**src/rtl/bcd_display_arbiter_if.sv**
```systemverilog
// Requester bus for bcd_display_arbiter: level req,
// packed 8-bit data per channel, one-cycle ack.
interface bcd_display_arbiter_if #(
  parameter int N_REQ = 4
);
  logic [N_REQ-1:0]   req;
  logic [8*N_REQ-1:0] data;
  logic [N_REQ-1:0]   ack;

  modport master (
    output req,
    output data,
    input  ack
  );

  modport slave (
    input  req,
    input  data,
    output ack
  );
endinterface

```
**src/rtl/bcd_display_arbiter.sv**
```systemverilog
// Round-robin share of a 3-digit HEX display with double-dabble BCD.
// `LEADING_ZERO_BLANK_EN blanks leading zero digits on HEX2/HEX1.
module bcd_display_arbiter #(
  parameter int N_REQ = 4,
  parameter int DWELL = 50_000_000
) (
  input  logic                  CLOCK_50,
  input  logic                  reset,
  bcd_display_arbiter_if.slave  bus,
  output logic                  busy,
  output logic [1:0]            chan,
  output logic [0:6]            HEX2,
  output logic [0:6]            HEX1,
  output logic [0:6]            HEX0
);

  typedef enum logic [1:0] {
    IDLE,
    GRANT,
    CONVERT,
    SHOW
  } state_e;

  localparam logic [1:0] LAST_RST = 2'(N_REQ - 1);
  localparam logic [0:6] BLANK    = 7'b1111111;
  localparam logic [0:6] SEG0     = 7'b0000001;
`ifdef LEADING_ZERO_BLANK_EN
  localparam logic [0:6] HI_RST   = BLANK;
`else
  localparam logic [0:6] HI_RST   = SEG0;
`endif

  state_e           state_q, state_d;
  logic [1:0]       last_q, last_d;
  logic [1:0]       gnt_q, gnt_d;
  logic [1:0]       chan_q, chan_d;
  logic [N_REQ-1:0] ack_q, ack_d;
  logic [7:0]       bin_q, bin_d;
  logic [11:0]      bcd_q, bcd_d;
  logic [31:0]      cnt_q, cnt_d;
  logic [0:6]       hex2_q, hex2_d;
  logic [0:6]       hex1_q, hex1_d;
  logic [0:6]       hex0_q, hex0_d;

  logic [3:0]  req4;
  logic [31:0] data32;
  logic [3:0]  ack4;
  logic [1:0]  idx;
  logic [1:0]  pick;
  logic        found;
  logic [11:0] adj;
  logic [3:0]  dig_h, dig_t, dig_o;

  function automatic logic [0:6] seg(input logic [3:0] d);
    case (d)
      4'd0:    seg = 7'b0000001;
      4'd1:    seg = 7'b1001111;
      4'd2:    seg = 7'b0010010;
      4'd3:    seg = 7'b0000110;
      4'd4:    seg = 7'b1001100;
      4'd5:    seg = 7'b0100100;
      4'd6:    seg = 7'b0100000;
      4'd7:    seg = 7'b0001111;
      4'd8:    seg = 7'b0000000;
      4'd9:    seg = 7'b0000100;
      default: seg = BLANK;
    endcase
  endfunction

  assign req4   = 4'(bus.req);
  assign data32 = 32'(bus.data);
  assign dig_h  = bcd_q[11:8];
  assign dig_t  = bcd_q[7:4];
  assign dig_o  = bcd_q[3:0];

  // Scan last+1, last+2, ... so the previous winner goes last.
  always_comb begin
    found = 1'b0;
    pick  = last_q;
    idx   = '0;
    for (int i = 1; i <= N_REQ; i++) begin
      idx = 2'((int'(last_q) + i) % N_REQ);
      if (!found && req4[idx]) begin
        found = 1'b1;
        pick  = idx;
      end
    end
  end

  always_comb begin
    adj = bcd_q;
    for (int k = 0; k < 3; k++) begin
      if (bcd_q[4*k +: 4] >= 4'd5)
        adj[4*k +: 4] = bcd_q[4*k +: 4] + 4'd3;
    end
  end

  always_comb begin
    state_d = state_q;
    last_d  = last_q;
    gnt_d   = gnt_q;
    chan_d  = chan_q;
    ack_d   = '0;
    ack4    = 4'b0001 << pick;
    bin_d   = bin_q;
    bcd_d   = bcd_q;
    cnt_d   = cnt_q;
    hex2_d  = hex2_q;
    hex1_d  = hex1_q;
    hex0_d  = hex0_q;
    unique case (state_q)
      IDLE: begin
        if (found) begin
          state_d = GRANT;
          gnt_d   = pick;
          last_d  = pick;
          ack_d   = ack4[N_REQ-1:0];
        end
      end
      GRANT: begin
        bin_d   = data32[{gnt_q, 3'b000} +: 8];
        bcd_d   = '0;
        cnt_d   = '0;
        state_d = CONVERT;
      end
      CONVERT: begin
        if (cnt_q == 32'd8) begin
`ifdef LEADING_ZERO_BLANK_EN
          hex2_d = (dig_h == 4'd0) ? BLANK : seg(dig_h);
          hex1_d = (dig_h == 4'd0 && dig_t == 4'd0) ? BLANK : seg(dig_t);
`else
          hex2_d = seg(dig_h);
          hex1_d = seg(dig_t);
`endif
          hex0_d  = seg(dig_o);
          chan_d  = gnt_q;
          cnt_d   = '0;
          state_d = SHOW;
        end else begin
          {bcd_d, bin_d} = {adj, bin_q} << 1;
          cnt_d = cnt_q + 32'd1;
        end
      end
      SHOW: begin
        if (cnt_q == 32'(DWELL - 1))
          state_d = IDLE;
        else
          cnt_d = cnt_q + 32'd1;
      end
      default: state_d = IDLE;
    endcase
  end

  always_ff @(posedge CLOCK_50) begin
    if (reset) begin
      state_q <= IDLE;
      last_q  <= LAST_RST;
      gnt_q   <= '0;
      chan_q  <= '0;
      ack_q   <= '0;
      bin_q   <= '0;
      bcd_q   <= '0;
      cnt_q   <= '0;
      hex2_q  <= HI_RST;
      hex1_q  <= HI_RST;
      hex0_q  <= SEG0;
    end else begin
      state_q <= state_d;
      last_q  <= last_d;
      gnt_q   <= gnt_d;
      chan_q  <= chan_d;
      ack_q   <= ack_d;
      bin_q   <= bin_d;
      bcd_q   <= bcd_d;
      cnt_q   <= cnt_d;
      hex2_q  <= hex2_d;
      hex1_q  <= hex1_d;
      hex0_q  <= hex0_d;
    end
  end

  assign bus.ack = ack_q;
  assign busy    = (state_q != IDLE);
  assign chan    = chan_q;
  assign HEX2    = hex2_q;
  assign HEX1    = hex1_q;
  assign HEX0    = hex0_q;

endmodule
```
**src/flat_wrapper.sv**
```systemverilog
// flat-port wrapper written by rule: the top's interface ports become plain ports
module bcd_display_arbiter_flat 
#(
  parameter int N_REQ = 4,
  parameter int DWELL = 50_000_000
)
  (CLOCK_50, reset, busy, chan, HEX2, HEX1, HEX0, bus_req, bus_data, bus_ack);
  bcd_display_arbiter_if #(.N_REQ(N_REQ)) bus_i ();
  input  logic CLOCK_50;
  input  logic reset;
  output logic busy;
  output logic [1:0] chan;
  output logic [0:6] HEX2;
  output logic [0:6] HEX1;
  output logic [0:6] HEX0;
  input wire logic [$bits(bus_i.req)-1:0] bus_req;
  input wire logic [$bits(bus_i.data)-1:0] bus_data;
  output wire logic [$bits(bus_i.ack)-1:0] bus_ack;
  assign bus_i.req = bus_req;
  assign bus_i.data = bus_data;
  assign bus_ack = bus_i.ack;
  bcd_display_arbiter #(.N_REQ(N_REQ), .DWELL(DWELL)) u_core (.CLOCK_50(CLOCK_50), .reset(reset), .bus(bus_i), .busy(busy), .chan(chan), .HEX2(HEX2), .HEX1(HEX1), .HEX0(HEX0));
endmodule
```
**config.mk**
```make
export PLATFORM = ihp-sg13g2
export DESIGN_NAME = bcd_display_arbiter_flat
export DESIGN_NICKNAME = d
export VERILOG_FILES = /design/src/rtl/bcd_display_arbiter_if.sv /design/src/rtl/bcd_display_arbiter.sv /design/src/flat_wrapper.sv
export SDC_FILE = /design/constraint.sdc
export NUM_CORES = 1
export LEC_CHECK = 0
export ABC_CLOCK_PERIOD_IN_PS = 3650
export BUFFER_PORTS_ARGS = -buffer_cell sg13g2_buf_4
export CAP_MARGIN = 5
export CORE_MARGIN = 20
export CORE_UTILIZATION = 60
export DETAILED_ROUTE_END_ITERATION = 12
export GPL_ROUTABILITY_DRIVEN = 0
export GPL_TIMING_DRIVEN = 1
export PLACE_DENSITY = 0.86
export SLEW_MARGIN = 40
export SYNTH_ARGS = -nofsm -noshare
export SYNTH_HDL_FRONTEND = slang
export SYNTH_SLANG_ARGS = --single-unit
```
**constraint.sdc**
```tcl
create_clock -name CLOCK_50 -period 3.65 [get_ports CLOCK_50]
set_clock_uncertainty 0.15 [all_clocks]
set_input_delay 0.5475 -clock CLOCK_50 [delete_from_list [all_inputs] [get_ports CLOCK_50]]
set_output_delay 0.5475 -clock CLOCK_50 [all_outputs]
set_load 0.03 [all_outputs]
```
==> run summary, run 1 <==
## Floorplanning
- vertical die dimension: 166.2 µm
- top-level I/O count: 66
- number of tapcells: 0
- die area: 27630 µm²
- starting density of the core: 62.85%
- Cell Rows: 32
- Chip Width: 166.2 µm
- core area: 15210 µm²

## STA
- fin. max-slew vios: 0
- Max-Slew Margin vs Limit: 83.24%
- number of hold-slack violations in the final timing report: 0
- share of the clock period used by the worst path after layout: 56.03%
- clock period minus final worst setup slack: 2045 ps
- transition time at the pin with the least slew margin: 420.2 ps
- total of endpoints with negative setup slack in the final report: 0
- Max Clock Freq: 0.4890 GHz
- setup tns final: 0 ps
- RSZ-0062 raised after global routing: no
- number of max-fanout violations in the final report: 1

## Synthesis
- Ys Warns: 1
- number of library cell types mapped by synthesis: 34
- flop and latch count out of synthesis: 85
- Post-Syn Area: 9560 µm²
- sequential-to-total area share from yosys stat: 43.56%
- top cell type's share of synthesized area: 43.56%
- Mean Syn Cell Area: 15.35 µm²
- top cells by area, synth: sg13g2_dfrbpq_1, sg13g2_nor2_1, sg13g2_o21ai_1
- biggest area consumer among synthesized cells: sg13g2_dfrbpq_1
- Post-Synthesis Cells: 623
- leading register cell type out of synthesis: sg13g2_dfrbpq_1

## Setup path
- crit path launch type: flop
- worst r2r dst: u_core.bcd_q[4]
- depth of the worst register-to-register path: 7
- gate family responsible for the most delay along the worst path: simple AND/OR/NAND/NOR gates
- kind of end point of the critical path: flop
- sum of buffers and inverters on the critical path: 2
- Largest stage delay, worst path: 310 ps
- startpoint-to-endpoint class of the critical path: reg -> reg
- FF-to-FF Start: u_core.cnt_q[27]
- Critical Path, Cell by Cell: nor4_1 > nand4_1 > buf_1 > nor3_2 > nor2_1 > buf_1 > mux2_1
- slack of the worst reg-to-reg path: 1600 ps
- critical path required time: 3710 ps
- CP max-delay cell: sg13g2_nand4_1
- cell with the most instances on the worst path: sg13g2_buf_1
- crit-path max FO: 8
- arrival time worst endpoint: 2110 ps

## Pwr
- Int Power: 1.730 mW
- switching power of the nets: 0.3819 mW
- power density over cell area: 184.5 nW/µm²
- Net Sw Frac: 18.08%
- leakage power: 298.4 nW
- share of total power in the clock network: 27.9%
- VDD IR max: 4.311 mV
- part of the power in combinational logic: 10.1%
- sequential share of power: 62.0%
- total design power: 2.112 mW

## Global route
- grt total ovfl: 0
- via count of the first global-routing pass: 4909
- largest net degree at the start of global routing: 17
- antenna violations before repair: 0
- Global Route Metal2 Usage: 24.08%
- Overall Global Routing Usage: 9.250%
- Metal3 usage in global routing: 13.96%
- Metal4 layer usage reported by global route: 0.1780%
- grt peak-use layer: Metal2
- first-pass GRT wire length: 30.64 mm

## Clocking
- clock slew at reported path FFs: 30 ps
- Post-CTS Hold Fix Bufs: 0
- number of buffers between clock root and the deepest sink: 2
- number of buffers inserted during clock tree synthesis: 17
- total clock sinks: 85
- clock tree from TritonCTS: done
- Gates resized, CTS repair: 0
- clock latency on the worst-skew pair: 330 ps
- buffers inserted during post-CTS setup optimization: 0
- buffer cell driving the clock tree root: sg13g2_buf_4
- H-tree depth: 4

## Run status
- run status: finished, violations left
- violations in the final reports: fanout limit

## Route
- number of remaining DRC errors: 0
- total routed wirelength: 18.64 mm
- DR vias/cell: 6.221
- number of nets still failing antenna checks after routing: 0
- routed length per placed instance: 23.38 µm
- number of violations reported at the end of detailed-routing iteration 0: 344
- drt first pass iters: 5
- via count: 4958

## Job
- number of max-cap violations: 0

## Hold path
- HP Class: reg -> reg
- hold path startpoint: u_core.HEX1[1]
- worst hold endpoint: u_core.HEX1[1]
- cell depth of the worst hold path: 2

## Cells and area
- number of antenna diodes: 0
- Fill cells: 692
- share of cells above drive strength 1: 11.04%
- number of nets in the layout: 826
- area growth from synthesis to layout: 19.72%

## Place
- half-perimeter wire length after detailed placement: 14.34 mm
- Port Buf Inserts: 65

-- cells in the mapped netlist (3+ instances only) --
library cell,count
sg13g2_a21o_1,3
sg13g2_a21oi_1,49
sg13g2_a22oi_1,10
sg13g2_and2_1,25
sg13g2_and3_1,7
sg13g2_and4_1,15
sg13g2_buf_1,35
sg13g2_buf_2,11
sg13g2_buf_4,4
sg13g2_buf_8,3
sg13g2_dfrbpq_1,85
sg13g2_inv_1,19
sg13g2_mux2_1,23
sg13g2_mux4_1,8
sg13g2_nand2_1,52
sg13g2_nand2b_1,13
sg13g2_nand3_1,18
sg13g2_nand4_1,15
sg13g2_nor2_1,83
sg13g2_nor2b_1,12
sg13g2_nor3_1,18
sg13g2_nor3_2,3
sg13g2_nor4_1,13
sg13g2_o21ai_1,56
sg13g2_or2_1,4
sg13g2_or3_1,9
sg13g2_or4_1,8
sg13g2_xnor2_1,12
-- layer usage --
layer   part of all wire, %  wire length (µm)
Metal2                   50              9371
Metal5                 0.43                81
Metal3                   43              8072
Metal4                  6.0              1109
-- stage by stage --
| step | cell area, µm² | worst slack [ps] | util [%] | hold slack (ps) | std cells |
|---|---|---|---|---|---|
| after floorplan | 10170 | 2144 | - | 127.2 | 707 |
| after global placement | 10990 | 1751 | 72.27 | 143.2 | 769 |
| after detailed placement | 10990 | 1652 | 72.27 | 146.8 | 769 |
| after CTS | 11450 | 1636 | 75.24 | 158.3 | 797 |
| after global routing | 11450 | 1422 | 75.24 | 171.3 | 797 |
| final | 11450 | 1605 | 75.24 | 153.4 | 797 |
-- sequential cells by signal (all words and copies together), names as in the netlist, 4 cells and up --
name,flops
u_core.cnt_q,32
u_core.bcd_q,12
u_core.bin_q,8
u_core.HEX0,7
u_core.HEX1,7
u_core.HEX2,7
u_core.bus.ack,4
-- power groups by stage --
stage          logic, mW  clock network (mW)  registers, mW
2_1_floorplan      0.155                   0           1.31
3_3_place_gp       0.203                   0           1.32
3_5_place_dp       0.210                   0           1.32
4_1_cts            0.211               0.603           1.31
5_1_grt            0.234               0.636           1.31
6_report           0.214               0.589           1.31
-- layout make-up --
| type | count | area, µm² | share of cell area [%] |
|---|---|---|---|
| Multi-Input combinational cell | 463 | 4788 | 41.84 |
| Sequential cell | 85 | 4164 | 36.38 |
| Timing Repair Buffer | 115 | 1306 | 11.41 |
| Tie cell | 85 | 616.9 | 5.390 |
| Clock buffer | 17 | 391.9 | 3.424 |
| Inverter | 21 | 117.9 | 1.030 |
| Clock inverter | 11 | 59.88 | 0.5231 |
-- cell usage in the layout, fill, tap and decap left out --
cell and instances:
sg13g2_nor4_2 1, sg13g2_inv_2 2, sg13g2_nor3_2 3, sg13g2_xor2_1 2, sg13g2_buf_4 66, sg13g2_inv_1 30, sg13g2_and2_1 25, sg13g2_and4_1 15
sg13g2_xnor2_1 12, sg13g2_o21ai_1 56, sg13g2_nand3_1 18, sg13g2_a221oi_1 2, sg13g2_mux2_1 23, sg13g2_nor4_1 13, sg13g2_or4_1 8, sg13g2_and3_1 7
sg13g2_or3_1 9, sg13g2_mux4_1 8, sg13g2_a21oi_1 49, sg13g2_a22oi_1 10, sg13g2_buf_1 50, sg13g2_nand4_1 15, sg13g2_buf_8 16, sg13g2_or2_1 4
sg13g2_nor2_1 83, sg13g2_dfrbpq_1 85, sg13g2_nor2b_1 12, sg13g2_nor3_1 18, sg13g2_nand3b_1 2, sg13g2_nand2b_1 13, sg13g2_nand2_1 52, sg13g2_a21o_1 3
sg13g2_tiehi 85
-- cells by family after synthesis --
kind of cell              count (synthesis)  synth area share, %
other                                     1              0.07592
and+or+nand+nor                         298                28.60
DFF                                      85                43.56
buffers and inverters                    74                6.282
xor gates and xnor gates                 14                2.126
muxes                                    31                7.554
AOI/OAI and AO/OA                       120                11.80
-- worst register-to-register path, stage by stage, from the launching register on --
cell and delay, ps:
sg13g2_dfrbpq_1 210, sg13g2_nor4_1 280, sg13g2_nand4_1 310, sg13g2_buf_1 200, sg13g2_nor3_2 270, sg13g2_nor2_1 130, sg13g2_buf_1 210, sg13g2_mux2_1 180
-- worst max-delay path by stage --
stage,slack (ps),to,startpoint,cells after the start
after floorplan,2140,u_core.cnt_q[15],u_core.cnt_q[0],8
after global placement,1750,u_core.HEX1[3],u_core.cnt_q[24],7
after detailed placement,1650,u_core.HEX1[5],u_core.cnt_q[27],7
after CTS,1640,u_core.HEX1[5],u_core.cnt_q[27],7
after global routing,1420,u_core.HEX1[3],u_core.cnt_q[24],7
final,1600,u_core.bcd_q[4],u_core.cnt_q[27],7
Power figures use the tool's default switching activity.
==> inputs of run 2 (changes only) <==
--- a/config.mk
+++ b/config.mk
@@ -5,15 +5,16 @@
 export SDC_FILE = /design/constraint.sdc
 export NUM_CORES = 1
 export LEC_CHECK = 0
-export ABC_CLOCK_PERIOD_IN_PS = 3650
+export ABC_AREA = 1
+export ABC_CLOCK_PERIOD_IN_PS = 1800
 export BUFFER_PORTS_ARGS = -buffer_cell sg13g2_buf_4
 export CAP_MARGIN = 5
 export CORE_MARGIN = 20
-export CORE_UTILIZATION = 60
+export CORE_UTILIZATION = 53
 export DETAILED_ROUTE_END_ITERATION = 12
 export GPL_ROUTABILITY_DRIVEN = 0
 export GPL_TIMING_DRIVEN = 1
-export PLACE_DENSITY = 0.86
+export PLACE_DENSITY = 0.82
 export SLEW_MARGIN = 40
 export SYNTH_ARGS = -nofsm -noshare
 export SYNTH_HDL_FRONTEND = slang
==> constraint.sdc (replaced) <==
create_clock -name CLOCK_50 -period 1.8 [get_ports CLOCK_50]
set_clock_uncertainty 0.15 [all_clocks]
set_input_delay 0.27 -clock CLOCK_50 [delete_from_list [all_inputs] [get_ports CLOCK_50]]
set_output_delay 0.27 -clock CLOCK_50 [all_outputs]
set_load 0.03 [all_outputs]
==> run summary, run 2 <==
## Global route
- Overall Global Routing Usage: 8.553%
- antenna violations before repair: 0
- via count of the first global-routing pass: 4593
- largest net degree at the start of global routing: 17
- first-pass GRT wire length: 28.14 mm
- grt total ovfl: 0

## Route
- Metal2 Routed Length: 9.514 mm
- via count: 4799
- number of remaining DRC errors: 0
- drt first pass iters: 5
- DR vias/cell: 5.587
- number of violations reported at the end of detailed-routing iteration 0: 258
- Metal3 WL post-DR: 7.086 mm
- number of nets still failing antenna checks after routing: 0
- length of routed Metal4 wiring: 770 µm
- routed length per placed instance: 20.25 µm
- total routed wirelength: 17.39 mm

## Synthesis
- leading cell type by number of instances after synthesis: sg13g2_nor2_1
- leading register cell type out of synthesis: sg13g2_dfrbpq_1
- biggest area consumer among synthesized cells: sg13g2_dfrbpq_1
- Ys Warns: 1
- top cells by area, synth: sg13g2_dfrbpq_1, sg13g2_o21ai_1, sg13g2_nor2_1
- number of library cell types mapped by synthesis: 31
- flop and latch count out of synthesis: 85
- Synth top cells by count: sg13g2_nor2_1, sg13g2_o21ai_1, sg13g2_dfrbpq_1, sg13g2_inv_1, sg13g2_a21oi_1
- Post-Synthesis Cells: 629
- Mean Syn Cell Area: 13.70 µm²
- Post-Syn Area: 8620 µm²
- sequential-to-total area share from yosys stat: 48.31%
- top cell type's share of synthesized area: 48.31%

## Setup path
- slack of the worst reg-to-reg path: -110 ps
- crit-path max FO: 4
- arrival time worst endpoint: 1970 ps
- Largest stage delay, worst path: 220 ps
- kind of end point of the critical path: flop
- sum of buffers and inverters on the critical path: 2
- gate family responsible for the most delay along the worst path: simple AND/OR/NAND/NOR gates
- crit path launch type: flop
- cell with the most instances on the worst path: sg13g2_nand4_1
- CP max-delay cell: sg13g2_dfrbpq_1
- startpoint-to-endpoint class of the critical path: reg -> reg
- Critical Path, Cell by Cell: nand4_1 > buf_1 > nor3_2 > nand4_1 > nor3_2 > nand4_1 > nor3_2 > buf_2 > nand4_1 > nand2_1 > a21oi_1
- critical path required time: 1870 ps

## Hold path
- HP Class: in -> reg

## STA
- number of hold-slack violations in the final timing report: 0
- setup tns final: -402.4 ps
- worst-case setup margin in the final layout: -108.8 ps
- RSZ-0062 raised after global routing: yes
- Max-Slew Margin vs Limit: 89.09%
- fin. max-slew vios: 0
- clock period minus final worst setup slack: 1909 ps
- Max Clock Freq: 0.5239 GHz
- total of endpoints with negative setup slack in the final report: 8
- share of the clock period used by the worst path after layout: 106.0%
- number of max-fanout violations in the final report: 1
- transition time at the pin with the least slew margin: 273.5 ps

## Job
- number of max-cap violations: 0

## Pwr
- VDD IR max: 13.44 mV
- total design power: 5.352 mW
- leakage power: 361.5 nW
- power density over cell area: 478.9 nW/µm²

## Cells and area
- top flop regs: u_core.cnt_q (32), u_core.bcd_q (12), u_core.bin_q (8)
- commonest cells after routing, fill and taps aside: sg13g2_inv_1, sg13g2_o21ai_1, sg13g2_nor2_1, sg13g2_tiehi, sg13g2_dfrbpq_1
- flip-flop count of the largest register after layout: 32
- share of cells above drive strength 1: 15.83%
- area growth from synthesis to layout: 29.64%
- number of nets in the layout: 888
- most flop-heavy register: u_core.cnt_q
- number of antenna diodes: 0
- most frequent standard cell in the layout excluding fill and tap cells: sg13g2_inv_1

## Place
- Port Buf Inserts: 65
- half-perimeter wire length after detailed placement: 13.57 mm

## Floorplanning
- die area: 28070 µm²
- number of tapcells: 0
- Chip Width: 167.5 µm
- top-level I/O count: 66
- core area: 15870 µm²
- vertical die dimension: 167.5 µm
- Cell Rows: 33
- starting density of the core: 54.33%

## Run status
- violations in the final reports: fanout limit, setup timing
- run status: finished, violations left

## Clocking
- number of buffers inserted during clock tree synthesis: 17
- clock latency on the worst-skew pair: 340 ps
- buffer cell driving the clock tree root: sg13g2_buf_4
- clock slew at reported path FFs: 40 ps
- number of buffers between clock root and the deepest sink: 2
- total clock sinks: 85
- clock tree from TritonCTS: done
- H-tree depth: 4

run 2: final timing paths:
path,from,end,depth (start not counted)
setup / recovery,u_core.cnt_q[12],u_core.cnt_q[31],11
hold / removal,bus_data[0],u_core.bin_q[0],5
setup reg to reg,u_core.cnt_q[12],u_core.cnt_q[31],11
hold reg to reg,u_core.HEX2[3],u_core.HEX2[3],2
run 2: final cells by class:
class	instances	area, µm²
fill	754	4692
clock inverter	11	59.88
inverter	87	488.1
clock buffer	17	391.9
multi-input combinational	428	3857
tie	85	616.9
timing repair buffer	146	1589
sequential	85	4171
run 2: kinds of logic after synthesis:
| logic type | synth area share (%) |
|---|---|
| simple gates | 23.93 |
| compound gates | 18.69 |
| buf+inv | 7.977 |
| flops | 48.31 |
| xor+xnor | 1.010 |
| other cells | 0.08420 |
run 2: layer usage:
metal | up-vias | GRT usage [%] | part of all wire (%)
Metal1 | 2507 | - | -
Metal2 | 2137 | 23.35 | 55
Metal3 | 153 | 12.17 | 41
Metal4 | 2 | 0.08112 | 4.4
Metal5 | - | 0 | 0.13
run 2: worst register-to-register path, stage by stage (launching register included):
cell             delay [ps]
sg13g2_dfrbpq_1         220
sg13g2_nand4_1          190
sg13g2_buf_1            120
sg13g2_nor3_2           110
sg13g2_nand4_1          170
sg13g2_nor3_2           120
sg13g2_nand4_1          170
sg13g2_nor3_2           140
sg13g2_buf_2            120
sg13g2_nand4_1          150
sg13g2_nand2_1           80
sg13g2_a21oi_1           60
run 2: power by group:
group	switching, mW	internal (mW)
Sequential	0.104	2.80
Clock	0.508	0.689
Combinational	0.804	0.444
run 2: stage by stage:
step / instance area, µm² / setup slack [ps] / cells / hold WS, ps / util, %
final: 11170 / -108.8 / 859 / 135.3 / 70.43
after CTS: 10980 / -15.29 / 846 / 121.8 / 69.21
after global routing: 11170 / -224.5 / 859 / 147.1 / 70.43
after global placement: 10370 / 25.39 / 802 / 129.8 / 65.39
after detailed placement: 10370 / -106.0 / 802 / 135.6 / 65.39
after floorplan: 9230 / 10.54 / 713 / 128.8 / -
run 2: timing repair:
action,in CTS,in global routing
setup endpoints to repair,6,44
endpoints found under the hold margin,4,0
pin swaps,2,8
resized for setup,7,26
setup buffers,15,14
hold buffers,1,0
cloned,0,0
==> inputs of run 3 (changes only) <==
--- a/config.mk
+++ b/config.mk
@@ -11,10 +11,11 @@
 export CAP_MARGIN = 5
 export CORE_MARGIN = 20
 export CORE_UTILIZATION = 53
+export CTS_BUF_LIST = sg13g2_buf_4 sg13g2_buf_8 sg13g2_buf_16
 export DETAILED_ROUTE_END_ITERATION = 12
 export GPL_ROUTABILITY_DRIVEN = 0
 export GPL_TIMING_DRIVEN = 1
-export PLACE_DENSITY = 0.82
+export PLACE_DENSITY = 0.79
 export SLEW_MARGIN = 40
 export SYNTH_ARGS = -nofsm -noshare
 export SYNTH_HDL_FRONTEND = slang
==> constraint.sdc (replaced) <==
create_clock -name CLOCK_50 -period 1.8 [get_ports CLOCK_50]
set_clock_uncertainty 0.15 [all_clocks]
set_input_delay 0.09 -clock CLOCK_50 [delete_from_list [all_inputs] [get_ports CLOCK_50]]
set_output_delay 0.09 -clock CLOCK_50 [all_outputs]
set_load 0.03 [all_outputs]
==> run summary, run 3 (synthesized netlist as in run 2, its figures left out) <==
## Route
- total routed wirelength: 17.41 mm
- via count: 4772
- routed length per placed instance: 19.99 µm
- Metal3 WL post-DR: 6.754 mm
- number of violations reported at the end of detailed-routing iteration 0: 315
- DR vias/cell: 5.479
- number of remaining DRC errors: 0
- Metal2 Routed Length: 9.897 mm
- number of nets still failing antenna checks after routing: 0
- length of routed Metal4 wiring: 711 µm
- drt first pass iters: 4

## Pwr
- Int Power: 4.778 mW
- VDD IR max: 7.293 mV
- part of the power in combinational logic: 22.5%
- power density over cell area: 532.3 nW/µm²
- sequential share of power: 46.2%
- total design power: 6.297 mW
- share of total power in the clock network: 31.3%
- Net Sw Frac: 24.11%
- leakage power: 338.7 nW
- switching power of the nets: 1.518 mW

## Setup path
- critical path required time: 1980 ps
- arrival time worst endpoint: 1990 ps
- worst r2r dst: u_core.cnt_q[31]
- crit path launch type: flop
- depth of the worst register-to-register path: 14
- FF-to-FF Start: u_core.cnt_q[1]
- startpoint-to-endpoint class of the critical path: reg -> reg
- kind of end point of the critical path: flop
- crit-path max FO: 3
- slack of the worst reg-to-reg path: -10 ps

## Cells and area
- flip-flop count of the largest register after layout: 32
- most flop-heavy register: u_core.cnt_q
- commonest cells after routing, fill and taps aside: sg13g2_inv_1, sg13g2_nor2_1, sg13g2_o21ai_1, sg13g2_tiehi, sg13g2_dfrbpq_1
- share of cells above drive strength 1: 15.15%
- most frequent standard cell in the layout excluding fill and tap cells: sg13g2_inv_1
- number of antenna diodes: 0
- number of nets in the layout: 900
- Final Cell Area: 11830 µm²
- top flop regs: u_core.cnt_q (32), u_core.bcd_q (12), u_core.bin_q (8)
- area growth from synthesis to layout: 37.23%

## Clocking
- H-tree depth: 4
- buffer cell driving the clock tree root: sg13g2_buf_4
- clock tree from TritonCTS: done
- number of buffers between clock root and the deepest sink: 2
- clock slew at reported path FFs: 40 ps
- number of buffers inserted during clock tree synthesis: 17
- clock latency on the worst-skew pair: 450 ps
- total clock sinks: 85

## Floorplanning
- Cell Rows: 33
- number of tapcells: 0
- core area: 15870 µm²
- Chip Width: 167.5 µm
- die area: 28070 µm²
- vertical die dimension: 167.5 µm
- starting density of the core: 54.33%
- top-level I/O count: 66

## STA
- RSZ-0062 raised after global routing: yes
- setup tns final: -13.48 ps
- Max-Slew Margin vs Limit: 87.05%
- fin. max-slew vios: 0
- transition time at the pin with the least slew margin: 324.7 ps
- minimum hold slack: 26.29 ps
- clock period minus final worst setup slack: 1813 ps
- number of hold-slack violations in the final timing report: 0
- number of max-fanout violations in the final report: 1
- total of endpoints with negative setup slack in the final report: 1
- Max Clock Freq: 0.5514 GHz
- worst-case setup margin in the final layout: -13.48 ps
- share of the clock period used by the worst path after layout: 100.7%

## Global route
- grt total ovfl: 0
- Overall Global Routing Usage: 8.493%
- antenna violations before repair: 0
- largest net degree at the start of global routing: 17
- first-pass GRT wire length: 28.28 mm
- via count of the first global-routing pass: 4627

## Hold path
- HP Class: in -> reg
- cell depth of the worst hold path: 3
- hold path startpoint: reset
- worst hold endpoint: u_core.cnt_q[22]

## Place
- instance area at placement: 10380 µm²
- Port Buf Inserts: 65
- half-perimeter wire length after detailed placement: 13.00 mm

## Run status
- violations in the final reports: fanout limit, setup timing
- run status: finished, violations left

## Job
- number of max-cap violations: 0

run 3: cell types whose count changed in the layout (fill, tap and decap cells not counted), sizes merged:
cell and change:
dlygate4sd3 +25, buf -13
run 3: layer usage:
| layer | share of wire [%] | GRT usage (%) |
|---|---|---|
| Metal2 | 57 | 23.04 |
| Metal3 | 39 | 12.22 |
| Metal4 | 4.1 | 0.04867 |
| Metal5 | 0.25 | 0 |
run 3: worst max path at each step:
stage / start / slack [ps] / to / cells after the start
after floorplan: u_core.cnt_q[2] / 10 / u_core.cnt_q[30] / 14
after global placement: u_core.cnt_q[1] / 40 / u_core.cnt_q[31] / 14
after detailed placement: u_core.cnt_q[1] / -30 / u_core.cnt_q[31] / 14
after CTS: u_core.cnt_q[1] / 3 / u_core.cnt_q[30] / 15
after global routing: u_core.cnt_q[3] / -130 / u_core.cnt_q[31] / 13
final: u_core.cnt_q[1] / -10 / u_core.cnt_q[31] / 14
run 3: power by group through the flow:
stage | Sequential [mW] | Clock [mW] | Combinational (mW)
after floorplan | 2.91 | 0 | 0.859
after global placement | 2.93 | 0 | 1.16
after detailed placement | 2.93 | 0 | 1.20
after CTS | 2.91 | 2.01 | 1.37
after global routing | 2.93 | 2.07 | 1.58
final | 2.91 | 1.97 | 1.42
run 3: cell type report:
type                       count  area (µm²)
clock buffer                  17       740.3
inverter                      87       484.4
fill                         707        4037
multi-input combinational    428        3841
clock inverter                11       59.88
tie                           85       616.9
sequential                    85        4173
timing repair buffer         158        1914
run 3: worst max-delay path, stage by stage, from the launching register on:
cell             delay [ps]
sg13g2_dfrbpq_2         190
sg13g2_nand2_2           70
sg13g2_inv_4             40
sg13g2_nand2b_2          50
sg13g2_nor2_2            80
sg13g2_nand2_2           70
sg13g2_nor3_2            90
sg13g2_nand4_1          170
sg13g2_nor3_2           120
sg13g2_nand4_1          160
sg13g2_nor3_2           130
sg13g2_buf_2            120
sg13g2_nand4_1          120
sg13g2_nand2_1           70
sg13g2_a21oi_1           60
run 3: through the flow:
step,worst slack (ps),instances,utilization [%]
floorplan,10.54,713,-
global placement,38.26,803,65.42
detailed placement,-28.03,803,65.42
CTS,3.481,859,73.30
global route,-131.3,871,74.56
finish,-13.48,871,74.56
run 3: what timing repair did:
action | 4_1_cts | 5_1_grt
endpoints found under the setup margin | 4 | 45
hold buffers | 26 | 0
gates resized for setup | 1 | 28
hold endpoints to repair | 51 | 0
setup buffers | 2 | 12
pin swaps | 1 | 7
